==> src/rtl/mem_bus_arbiter.sv <==
// Two-port memory bus arbiter: serialises instruction-fetch and data requests
// onto a single downstream request/response bus, one transaction at a time.
// Data normally wins. A streak counter bounds how long a waiting fetch can be
// starved. Fetches killed by a branch flush are withdrawn or silently discarded.
module mem_bus_arbiter #(
    parameter int ADDR_W       = 32,
    parameter int DATA_W       = 32,
    parameter int D_STREAK_MAX = 4
) (
    input  logic                clk,
    input  logic                rst,
    input  logic                if_req,
    input  logic [ADDR_W-1:0]   if_addr,
    input  logic                if_flush,
    output logic                if_ack,
    output logic [DATA_W-1:0]   if_rdata,
    input  logic                d_req,
    input  logic                d_we,
    input  logic [DATA_W/8-1:0] d_be,
    input  logic [ADDR_W-1:0]   d_addr,
    input  logic [DATA_W-1:0]   d_wdata,
    output logic                d_ack,
    output logic [DATA_W-1:0]   d_rdata,
    output logic                bus_req,
    output logic                bus_we,
    output logic [DATA_W/8-1:0] bus_be,
    output logic [ADDR_W-1:0]   bus_addr,
    output logic [DATA_W-1:0]   bus_wdata,
    input  logic                bus_ready,
    input  logic                bus_rvalid,
    input  logic [DATA_W-1:0]   bus_rdata,
    output logic                if_stall,
    output logic                d_stall,
    output logic                busy
);

    localparam logic [3:0] STREAK_MAX = 4'(D_STREAK_MAX);

    typedef enum logic [1:0] {IDLE, REQ, WAIT, RESP} state_t;

    state_t                state_q, state_d;
    logic                  owner_i_q, owner_i_d;   // 1 = fetch owns the bus
    logic                  discard_q, discard_d;   // in-flight fetch was flushed
    logic [3:0]            streak_q, streak_d;
    logic                  bus_req_q, bus_req_d;
    logic                  bus_we_q, bus_we_d;
    logic [DATA_W/8-1:0]   bus_be_q, bus_be_d;
    logic [ADDR_W-1:0]     bus_addr_q, bus_addr_d;
    logic [DATA_W-1:0]     bus_wdata_q, bus_wdata_d;
    logic                  if_ack_q, if_ack_d;
    logic                  d_ack_q, d_ack_d;
    logic [DATA_W-1:0]     if_rdata_q, if_rdata_d;
    logic [DATA_W-1:0]     d_rdata_q, d_rdata_d;
    logic                  grant_i, grant_d;
    logic                  fetch_ok;
    logic                  kill;

    // A fetch flushed in the same cycle it is raised is not worth starting.
    assign fetch_ok = if_req & ~if_flush;

    // Next-state, grant and bus-output logic.
    always_comb begin
        state_d     = state_q;
        owner_i_d   = owner_i_q;
        discard_d   = discard_q;
        streak_d    = streak_q;
        bus_req_d   = bus_req_q;
        bus_we_d    = bus_we_q;
        bus_be_d    = bus_be_q;
        bus_addr_d  = bus_addr_q;
        bus_wdata_d = bus_wdata_q;
        if_ack_d    = 1'b0;
        d_ack_d     = 1'b0;
        if_rdata_d  = if_rdata_q;
        d_rdata_d   = d_rdata_q;
        grant_i     = 1'b0;
        grant_d     = 1'b0;
        kill        = 1'b0;

        case (state_q)
            IDLE: begin
                discard_d = 1'b0;
                if (d_req && !(fetch_ok && streak_q == STREAK_MAX)) begin
                    grant_d = 1'b1;
                end else if (fetch_ok) begin
                    grant_i = 1'b1;
                end
                if (grant_d) begin
                    owner_i_d   = 1'b0;
                    bus_we_d    = d_we;
                    bus_be_d    = d_be;
                    bus_addr_d  = d_addr;
                    bus_wdata_d = d_wdata;
                    bus_req_d   = 1'b1;
                    state_d     = REQ;
                end else if (grant_i) begin
                    owner_i_d   = 1'b1;
                    bus_we_d    = 1'b0;
                    bus_be_d    = '1;
                    bus_addr_d  = if_addr;
                    bus_wdata_d = '0;
                    bus_req_d   = 1'b1;
                    state_d     = REQ;
                end
            end
            REQ: begin
                if (bus_ready) begin
                    // Accepted: a flush in the same cycle can no longer
                    // withdraw it, so the response must be swallowed.
                    bus_req_d = 1'b0;
                    state_d   = WAIT;
                    if (owner_i_q && if_flush) begin
                        discard_d = 1'b1;
                    end
                end else if (owner_i_q && if_flush) begin
                    bus_req_d = 1'b0;
                    discard_d = 1'b0;
                    state_d   = IDLE;
                end
            end
            WAIT: begin
                kill      = discard_q | (owner_i_q & if_flush);
                discard_d = kill;
                if (bus_rvalid) begin
                    state_d = RESP;
                    if (!kill) begin
                        if (owner_i_q) begin
                            if_rdata_d = bus_rdata;
                            if_ack_d   = 1'b1;
                        end else begin
                            d_rdata_d = bus_rdata;
                            d_ack_d   = 1'b1;
                        end
                    end
                end
            end
            RESP: begin
                discard_d = 1'b0;
                state_d   = IDLE;
            end
            default: state_d = IDLE;
        endcase

        if (!if_req || grant_i) begin
            streak_d = '0;
        end else if (grant_d && streak_q != STREAK_MAX) begin
            streak_d = streak_q + 4'd1;
        end
    end

    // State and output registers with synchronous reset.
    always_ff @(posedge clk) begin
        if (rst) begin
            state_q     <= IDLE;
            owner_i_q   <= 1'b0;
            discard_q   <= 1'b0;
            streak_q    <= '0;
            bus_req_q   <= 1'b0;
            bus_we_q    <= 1'b0;
            bus_be_q    <= '0;
            bus_addr_q  <= '0;
            bus_wdata_q <= '0;
            if_ack_q    <= 1'b0;
            d_ack_q     <= 1'b0;
            if_rdata_q  <= '0;
            d_rdata_q   <= '0;
        end else begin
            state_q     <= state_d;
            owner_i_q   <= owner_i_d;
            discard_q   <= discard_d;
            streak_q    <= streak_d;
            bus_req_q   <= bus_req_d;
            bus_we_q    <= bus_we_d;
            bus_be_q    <= bus_be_d;
            bus_addr_q  <= bus_addr_d;
            bus_wdata_q <= bus_wdata_d;
            if_ack_q    <= if_ack_d;
            d_ack_q     <= d_ack_d;
            if_rdata_q  <= if_rdata_d;
            d_rdata_q   <= d_rdata_d;
        end
    end

    assign bus_req   = bus_req_q;
    assign bus_we    = bus_we_q;
    assign bus_be    = bus_be_q;
    assign bus_addr  = bus_addr_q;
    assign bus_wdata = bus_wdata_q;
    assign if_ack    = if_ack_q;
    assign d_ack     = d_ack_q;
    assign if_rdata  = if_rdata_q;
    assign d_rdata   = d_rdata_q;
    assign if_stall  = if_req & ~if_ack_q;
    assign d_stall   = d_req & ~d_ack_q;
    assign busy      = (state_q != IDLE);

endmodule

==> config.mk <==
export PLATFORM = asap7
export DESIGN_NAME = mem_bus_arbiter
export DESIGN_NICKNAME = d
export VERILOG_FILES = /design/src/rtl/mem_bus_arbiter.sv
export SDC_FILE = /design/constraint.sdc
export NUM_CORES = 1
export LEC_CHECK = 0
export ABC_AREA = 1
export BUFFER_PORTS_ARGS = -buffer_cell BUFx4_ASAP7_75t_R
export CORE_ASPECT_RATIO = 1.5
export CORE_MARGIN = 1.2
export CORE_UTILIZATION = 47
export CORNER = BC
export DETAILED_ROUTE_END_ITERATION = 10
export GPL_TIMING_DRIVEN = 0
export PLACE_DENSITY = 0.79
export SKIP_CTS_REPAIR_TIMING = 1
export SLEW_MARGIN = 10
export SYNTH_ARGS = -nofsm -noshare
export SYNTH_HDL_FRONTEND = slang
export SYNTH_SLANG_ARGS = --single-unit
==> constraint.sdc <==
# times in ps, capacitances in fF
create_clock -name clk -period 180 [get_ports clk]
set_input_delay 9 -clock clk [delete_from_list [all_inputs] [get_ports clk]]
set_output_delay 9 -clock clk [all_outputs]
set_load 2 [all_outputs]
# --- Yosys cells after proc, flatten, opt, wreduce, memory -nomap -nowiden ---
# Index checks and enable logic that the tools add are counted.
totals:
  elab_cells: 86
  ff_bits: 144
classes:
  add_sub_neg: 1
  eq_ne: 9
  bitwise_logic: 12
  muxes: 32
  n_reduce_logical: 19
ops:
  columns: ["operator", "count"]
  rows:
  - ["two-way mux 32 bit", 4]
  - ["two-way mux 1 bit", 18]
  - ["two-way mux 2 bit", 5]
  - ["two-way mux 4 bit", 2]
  - ["case mux 2 bit (4 select lines)", 1]
  - ["AND reduction 4 bit", 2]
  - ["inverter 1 bit", 7]
  - ["!= test 3 bit (second input constant)", 2]
  - ["AND reduction 3 bit", 2]
  - ["nonzero test 2 bit", 3]
  - ["adder 4 x 1 -> 4 bit (second input constant)", 1]
  - ["bitwise AND 1 bit", 4]
  - ["equality test 2 bit (second input constant)", 2]
  - ["equality test 4 x 3 -> 1 bit (second input constant)", 1]
  - ["logical AND 1 bit", 4]
  - ["!= test 2 bit (second input constant)", 2]
  - ["!= test 4 x 3 -> 1 bit (second input constant)", 1]
  - ["OR reduction 2 bit", 2]
  - ["OR reduction 4 bit", 1]
  - ["case mux 1 bit (3 select lines)", 1]
  - ["equality test 2 x 1 -> 1 bit (second input constant)", 1]
  - ["logical NOT 1 bit", 2]
  - ["logical NOT 2 bit", 1]
  - ["case mux 1 bit (2 select lines)", 1]
  - ["3 further kinds", 3]

# --- Longest topological paths before layout ---
# Gate-level depths: netlist of run 1.
depth:
  ltp_word: 10
  mapped_depth: 8

# --- Worst setup path after synthesis of run 1 ---
# No wires, ideal clock.
synth_timing:
  path_kind: "register to register"
  startpoint: "register state_q[0]"
  endpoint: "register if_rdata_q[14] (netlist: if_rdata[14])"
  n_path_buf: 2
  setup_time_ps: 15.4
  slack_ps: 1.3
  t_required_ps: 164.6
  t_arrival_ps: 163.3
  stages_incl_launch_ff: 9
  path_cell_list: "DFFHQNx1 -> INVx1 -> NOR2x1 -> AND3x1 -> NAND2x1 -> BUFx6f -> BUFx3 -> AND2x2 -> NOR2x2"
synth_via:
  elab_chain_cells: 2
synth_lines:
  columns: ["item", "line_no", "source"]
  rows:
  - ["start, declared", "41", "state_t state_q, state_d;"]
  - ["start signal, assigned", "168", "state_q <= state_d;"]
  - ["equality test 2 bit", "80", "case (state_q)"]
  - ["AND reduction 4 bit (no source line)", null, null]
  - ["end signal, assigned", "179", "if_rdata_q <= if_rdata_d;"]
  - ["end, declared", "52", "logic [DATA_W-1:0] if_rdata_q, if_rdata_d;"]
# No other way between the ends.
# A chain may end at the register's enable or synchronous reset.

# --- Worst setup path in the final report of run 1 ---
layout_timing:
  startpoint: "register state_q[0]"
  endpoint: "register bus_wdata_q[21] (netlist: bus_wdata[21])"
layout_via:
  elab_chain_cells: 2
layout_lines:
  columns: ["item", "line_no", "source"]
  rows:
  - ["logical NOT 2 bit", "80", null]
  - ["AND reduction 2 bit (no source line)", null, null]
  - ["end signal, assigned", "176", "bus_wdata_q <= bus_wdata_d;"]
  - ["end, declared", "49", "logic [DATA_W-1:0] bus_wdata_q, bus_wdata_d;"]
# No other way between the ends.

==> results.json, run 1 <==
{
  "multi_input_area_sq_um": 51.93,
  "fill_cells": 953,
  "fmax_mhz": 5549,
  "seq_area_frac_synth": 0.3991,
  "async_reset_ff_frac": 0,
  "finalNetCount": 1554,
  "worstPathArrival_ps": 229,
  "ff_latch_area_sq_um": 42.02,
  "yosys-top-cells-area": "DFFHQNx1, AOI21x1, OAI21x1",
  "clkLatencyLatePin_ps": 62,
  "syn-num-nets": 971,
  "setup_slack_ps": -0.2011,
  "finalNonFillerCells": 1560,
  "fp.dieW_um": 14.62,
  "hold_class": "input pin to register",
  "drc": 0,
  "grt_first_pass_wirelength_mm": 3.943,
  "fin_crit_ps": 180.2,
  "dp_cells": 1243,
  "p_total_mw": 3.521,
  "grt_max_degree": 17,
  "start_util": 0.4787,
  "violations": "hold timing, setup timing",
  "first_global_vias": 7814,
  "core_area_sq_um": 219.8,
  "ys.flop_type": "DFFHQNx1",
  "yosysWarnings": 1,
  "viasPerCell": 5.908,
  "required_ps": 229,
  "clk_pin_slew_ps": 11,
  "whs_path_depth": 3,
  "cts-root-buf": "BUFx4",
  "die_y_um": 20.72,
  "dp_slack_ps": -11.33,
  "numClockSinks": 144,
  "fin_crit_sh": 1.001,
  "path_max_fanout": 10,
  "antenna_cells": 0,
  "setup_viol": 1,
  "cts_tree": "done",
  "ant_nets": 0,
  "slew_headroom": 0.8208,
  "grt_overflow_total": 0,
  "synth_top_area_cell": "DFFHQNx1",
  "cts-htree-levels": 4,
  "wirelength_mm": 2.944,
  "die_area_sq_um": 302.9,
  "synthCells": 831,
  "maxCapViolations": 0,
  "area_growth_pct": 58.08,
  "synth.top_cell.area_share": 0.3991,
  "yosys_register_bits": 144,
  "powerDensity_mw_per_mm2": 21170,
  "start_kind": "register",
  "io_buffers": 278,
  "slew_viol_final": 0,
  "rows": 67,
  "finalHoldViolCount": 66,
  "outcome": "complete, but fails checks",
  "dr.pass1.iters": 4,
  "p_leak_nw": 109.1,
  "crit_path_end_kind": "register",
  "ys_types": 24,
  "wire_per_inst_um": 1.887,
  "dpl.hpwl_mm": 2.058,
  "drtIter0Drc": 104,
  "peakVddDrop_mv": 9.259,
  "final_layout_size_suffix_gt1_frac": 0.5231,
  "avgSynthCellArea_sq_um": 0.1266,
  "clock_path_buffers": 2,
  "syn-cell-area_sq_um": 105.2,
  "post-route-util": 0.7568,
  "worstSetupPathType": "register to register",
  "gp_congestion": 0.5496,
  "cts_buffers": 17,
  "r2r_cells": 8,
  "holdWs_ps": -33.29,
  "fin_skew_ps": 3.143,
  "rsz0062_at_grt": "yes",
  "pin_count": 279,
  "vias": 9217,
  "worst_slew_pin_slew_ps": 57.33,
  "groute.usage.overall": 0.1030
}
## cell usage after synthesis, types with 2 or more instances
cell,count
INVx1,151
DFFHQNx1,144
AOI21x1,105
OAI21x1,98
AND2x2,70
NOR2x1,67
NAND2x1,45
AO21x1,38
NAND3x1,34
BUFx2,31
BUFx4f,13
NOR2x2,11
BUFx3,6
BUFx6f,5
AND3x1,2
OA21x2,2
XOR2x2,2
## metal layers
metal | up-vias | global-route usage | wire length (um) | share of wire
M6 | 0 | 0 | 1 | 0.00034
M5 | 2 | 0.06315 | 190 | 0.065
M7 | - | 0 | 0 | 0
M1 | 3743 | - | - | -
M2 | 4784 | 0.1832 | 949 | 0.32
M3 | 513 | 0.1974 | 1506 | 0.51
M4 | 175 | 0.06601 | 297 | 0.10
## layout make-up
cell class,count,area share
Timing Repair Buffer,564,0.3010
Multi-Input combinational cell,478,0.3122
Clock buffer,28,0.02919
Tap cell,134,0.02349
Buffer,56,0.03962
Sequential cell,144,0.2526
Inverter,153,0.04058
Clock inverter,3,0.001315
## worst paths after layout
kind,startpoint,endpoint,slack (ps)
max,state_q[0]$_SDFFE_PP0P_,bus_wdata[21]$_SDFFE_PP0P_,-0.2
min,d_addr[11],bus_addr[11]$_SDFFE_PP0P_,-33
max reg2reg,state_q[0]$_SDFFE_PP0P_,bus_wdata[21]$_SDFFE_PP0P_,-0.2
min reg2reg,bus_req$_SDFFE_PP0P_,bus_req$_SDFFE_PP0P_,45
## placed cells by master, fill, tap and decap left out, types with 12 or more instances in the layout
cell | Yosys | layout
BUFx2 | 31 | 295
BUFx4 | 0 | 280
INVx1 | 151 | 150
DFFHQNx1 | 144 | 142
AOI21x1 | 105 | 105
OAI21x1 | 98 | 98
NOR2x1 | 67 | 66
AND2x2 | 70 | 64
NAND2x1 | 45 | 44
AO21x1 | 38 | 38
NAND3x1 | 34 | 34
BUFx3 | 6 | 20
BUFx6f | 5 | 16
BUFx10 | 0 | 16
NOR2x2 | 11 | 12
## worst max-delay path, stage by stage (launching register included)
cell	delay, ps
DFFHQNx2	48
BUFx6f	17
NAND2x2	10
NOR2x2	16
INVx3	14
BUFx12f	17
BUFx6f	19
NAND2x1	10
AOI21x1	10
## sequential cells by signal, summed over array words and instances (netlist names)
signal     count
streak_q       4
bus_wdata     32
bus_addr      32
if_rdata      32
d_ack          1
bus_be         4
d_rdata       32
state_q        2
discard_q      1
if_ack         1
bus_req        1
bus_we         1
owner_i_q      1
## logic make-up after synthesis
group / after synthesis / synth area share
simple gates: 231 / 0.2229
buf+inv: 209 / 0.1129
xor+xnor: 3 / 0.004573
compound gates: 244 / 0.2605
flops: 144 / 0.3991
## metrics by stage
step                TNS [ps]  cell area, sq um
CTS                   -663.4             142.6
global route          -137.2             166.3
floorplan                  0             105.2
detailed placement    -619.1             137.5
finish               -0.2011             166.3
global placement      -600.0             137.5
## power by group
group	leakage [nW]	switching [mW]	internal, mW
clock	4.62	0.470	0.736
combinational	80.9	0.456	0.499
sequential	23.6	0.0391	1.32
Power figures use the tool's default switching activity.
==> inputs of run 2 (changes only) <==
==> constraint.sdc (replaced) <==
# times in ps, capacitances in fF
create_clock -name clk -period 180 [get_ports clk]
set_input_delay 54 -clock clk [delete_from_list [all_inputs] [get_ports clk]]
set_output_delay 54 -clock clk [all_outputs]
set_load 2 [all_outputs]
==> results.json, run 2 (synthesized netlist as in run 1, its figures left out) <==
{
  "dpl.hpwl_mm": 2.058,
  "clock_path_buffers": 2,
  "worstPathArrival_ps": 144,
  "worstSetupPathType": "register to output port",
  "fp.dieW_um": 14.62,
  "critPathSlowestCell": "DFFHQNx2",
  "hold_class": "input pin to register",
  "p_leak_nw": 116.5,
  "crit_path_end_kind": "output port",
  "setup_slack_ps": -18.41,
  "antenna_cells": 0,
  "die_area_sq_um": 302.9,
  "io_buffers": 278,
  "finalHoldViolCount": 0,
  "ant_nets": 0,
  "drtIter0Drc": 91,
  "finalNetCount": 1350,
  "hold_path_end": "bus_addr[0]$_SDFFE_PP0P_",
  "regToRegEndpoint": "d_rdata[1]$_SDFFE_PP0P_",
  "fill_cells": 1038,
  "viasPerCell": 6.002,
  "grt_max_degree": 17,
  "cpPeakStageDelay_ps": 50,
  "violations": "setup timing",
  "slew_viol_final": 0,
  "final_layout_size_suffix_gt1_frac": 0.4771,
  "groute.usage.overall": 0.1030,
  "slew_headroom": 0.8269,
  "fin_skew_ps": 3.778,
  "grt_overflow_total": 0,
  "placed_cell_area_sq_um": 137.5,
  "worst_slew_pin_slew_ps": 55.38,
  "dr.pass1.iters": 4,
  "clkLatencyLatePin_ps": 63,
  "rsz0062_at_grt": "yes",
  "r2r_cells": 10,
  "vias": 8139,
  "drc": 0,
  "peakVddDrop_mv": 9.143,
  "maxCapViolations": 0,
  "rrSetupSlack_ps": -17,
  "wirelength_mm": 2.817,
  "first_global_vias": 7814,
  "rows": 67,
  "grt_first_pass_wirelength_mm": 3.943,
  "area_growth_pct": 52.27,
  "wire_per_inst_um": 2.077,
  "worstPathBufferInverterCount": 1,
  "post-route-util": 0.7290,
  "setup_viol": 113,
  "pin_count": 279,
  "gp_congestion": 0.5496,
  "path_max_fanout": 4,
  "cts_buffers": 17,
  "final_cell_mix": "DFFHQNx1, BUFx4, INVx1",
  "numClockSinks": 144,
  "fin_crit_ps": 198.4,
  "cts_tree": "done",
  "start_util": 0.4787,
  "cts-root-buf": "BUFx4",
  "powerDensity_mw_per_mm2": 22350,
  "core_area_sq_um": 219.8,
  "die_y_um": 20.72,
  "hp-start": "if_addr[0]",
  "crit_chain": "NAND2x2 > BUFx6f",
  "crit_family": "flip-flops",
  "required_ps": 126,
  "clk_pin_slew_ps": 13,
  "reg2reg_from": "state_q[0]$_SDFFE_PP0P_",
  "final_common_cell": "DFFHQNx1",
  "whs_path_depth": 3,
  "fin_area_sq_um": 160.2,
  "fmax_mhz": 5040,
  "outcome": "complete, but fails checks",
  "cts-htree-levels": 4,
  "final.setup.tns_ps": -737.4,
  "start_kind": "register",
  "fin_crit_sh": 1.102
}
[run 2: cell types whose count changed in the layout (fill, tap and decap cells not counted), sizes merged]
cell,delta
BUF,-204
[run 2: worst max path at each step]
stage | startpoint | to | slack (ps) | cells after the start
4_1_cts | state_q[1]$_SDFFE_PP0P_ | busy | -37 | 2
2_1_floorplan | if_flush | bus_addr[23]$_SDFFE_PP0P_ | 1 | 8
6_report | state_q[0]$_SDFFE_PP0P_ | busy | -18 | 2
3_3_place_gp | d_req | bus_addr[5]$_SDFFE_PP0P_ | -36 | 7
3_5_place_dp | d_req | bus_addr[11]$_SDFFE_PP0P_ | -37 | 7
5_1_grt | state_q[0]$_SDFFE_PP0P_ | busy | -25 | 2
[run 2: power breakdown]
group	switching, mW	internal (mW)
Clock	0.470	0.737
Combinational	0.480	0.531
Sequential	0.0416	1.32
Total	0.991	2.59
[run 2: area by class of cell]
class / count / area, sq um / area share
Sequential cell: 144 / 42.02 / 0.2623
Buffer: 56 / 8.267 / 0.05160
Multi-Input combinational cell: 478 / 52.98 / 0.3307
Timing Repair Buffer: 360 / 40.91 / 0.2553
Tap cell: 134 / 3.907 / 0.02439
Clock buffer: 28 / 4.855 / 0.03030
Clock inverter: 3 / 0.2187 / 0.001365
Inverter: 153 / 7.057 / 0.04404
[run 2: layer usage]
| layer | track usage | up-vias | routed length (um) |
|---|---|---|---|
| M7 | 0 | - | 0 |
| M6 | 0 | 0 | 0 |
| M2 | 0.1832 | 4151 | 855 |
| M3 | 0.1974 | 480 | 1413 |
| M5 | 0.06315 | 0 | 219 |
| M4 | 0.06601 | 173 | 328 |
| M1 | - | 3335 | - |
[run 2: stage by stage]
stage	cells	setup slack (ps)	total power [mW]	hold WS (ps)
final	1356	-18.41	3.580	5.700
after global routing	1356	-24.58	3.672	2.027
after CTS	1274	-36.90	3.370	3.016
after detailed placement	1243	-36.61	2.184	43.40
after global placement	1243	-36.00	2.180	42.07
after floorplan	831	1.122	1.874	40.39
[run 2: worst reg2reg max path: stages, from the launching register on]
cell	delay [ps]
DFFHQNx2	50
BUFx3	19
INVx2	5
NOR2x1	10
AND3x4	27
NAND2x2	14
BUFx3	16
BUFx4f	15
BUFx3	14
AND2x2	15
NOR2x1	8
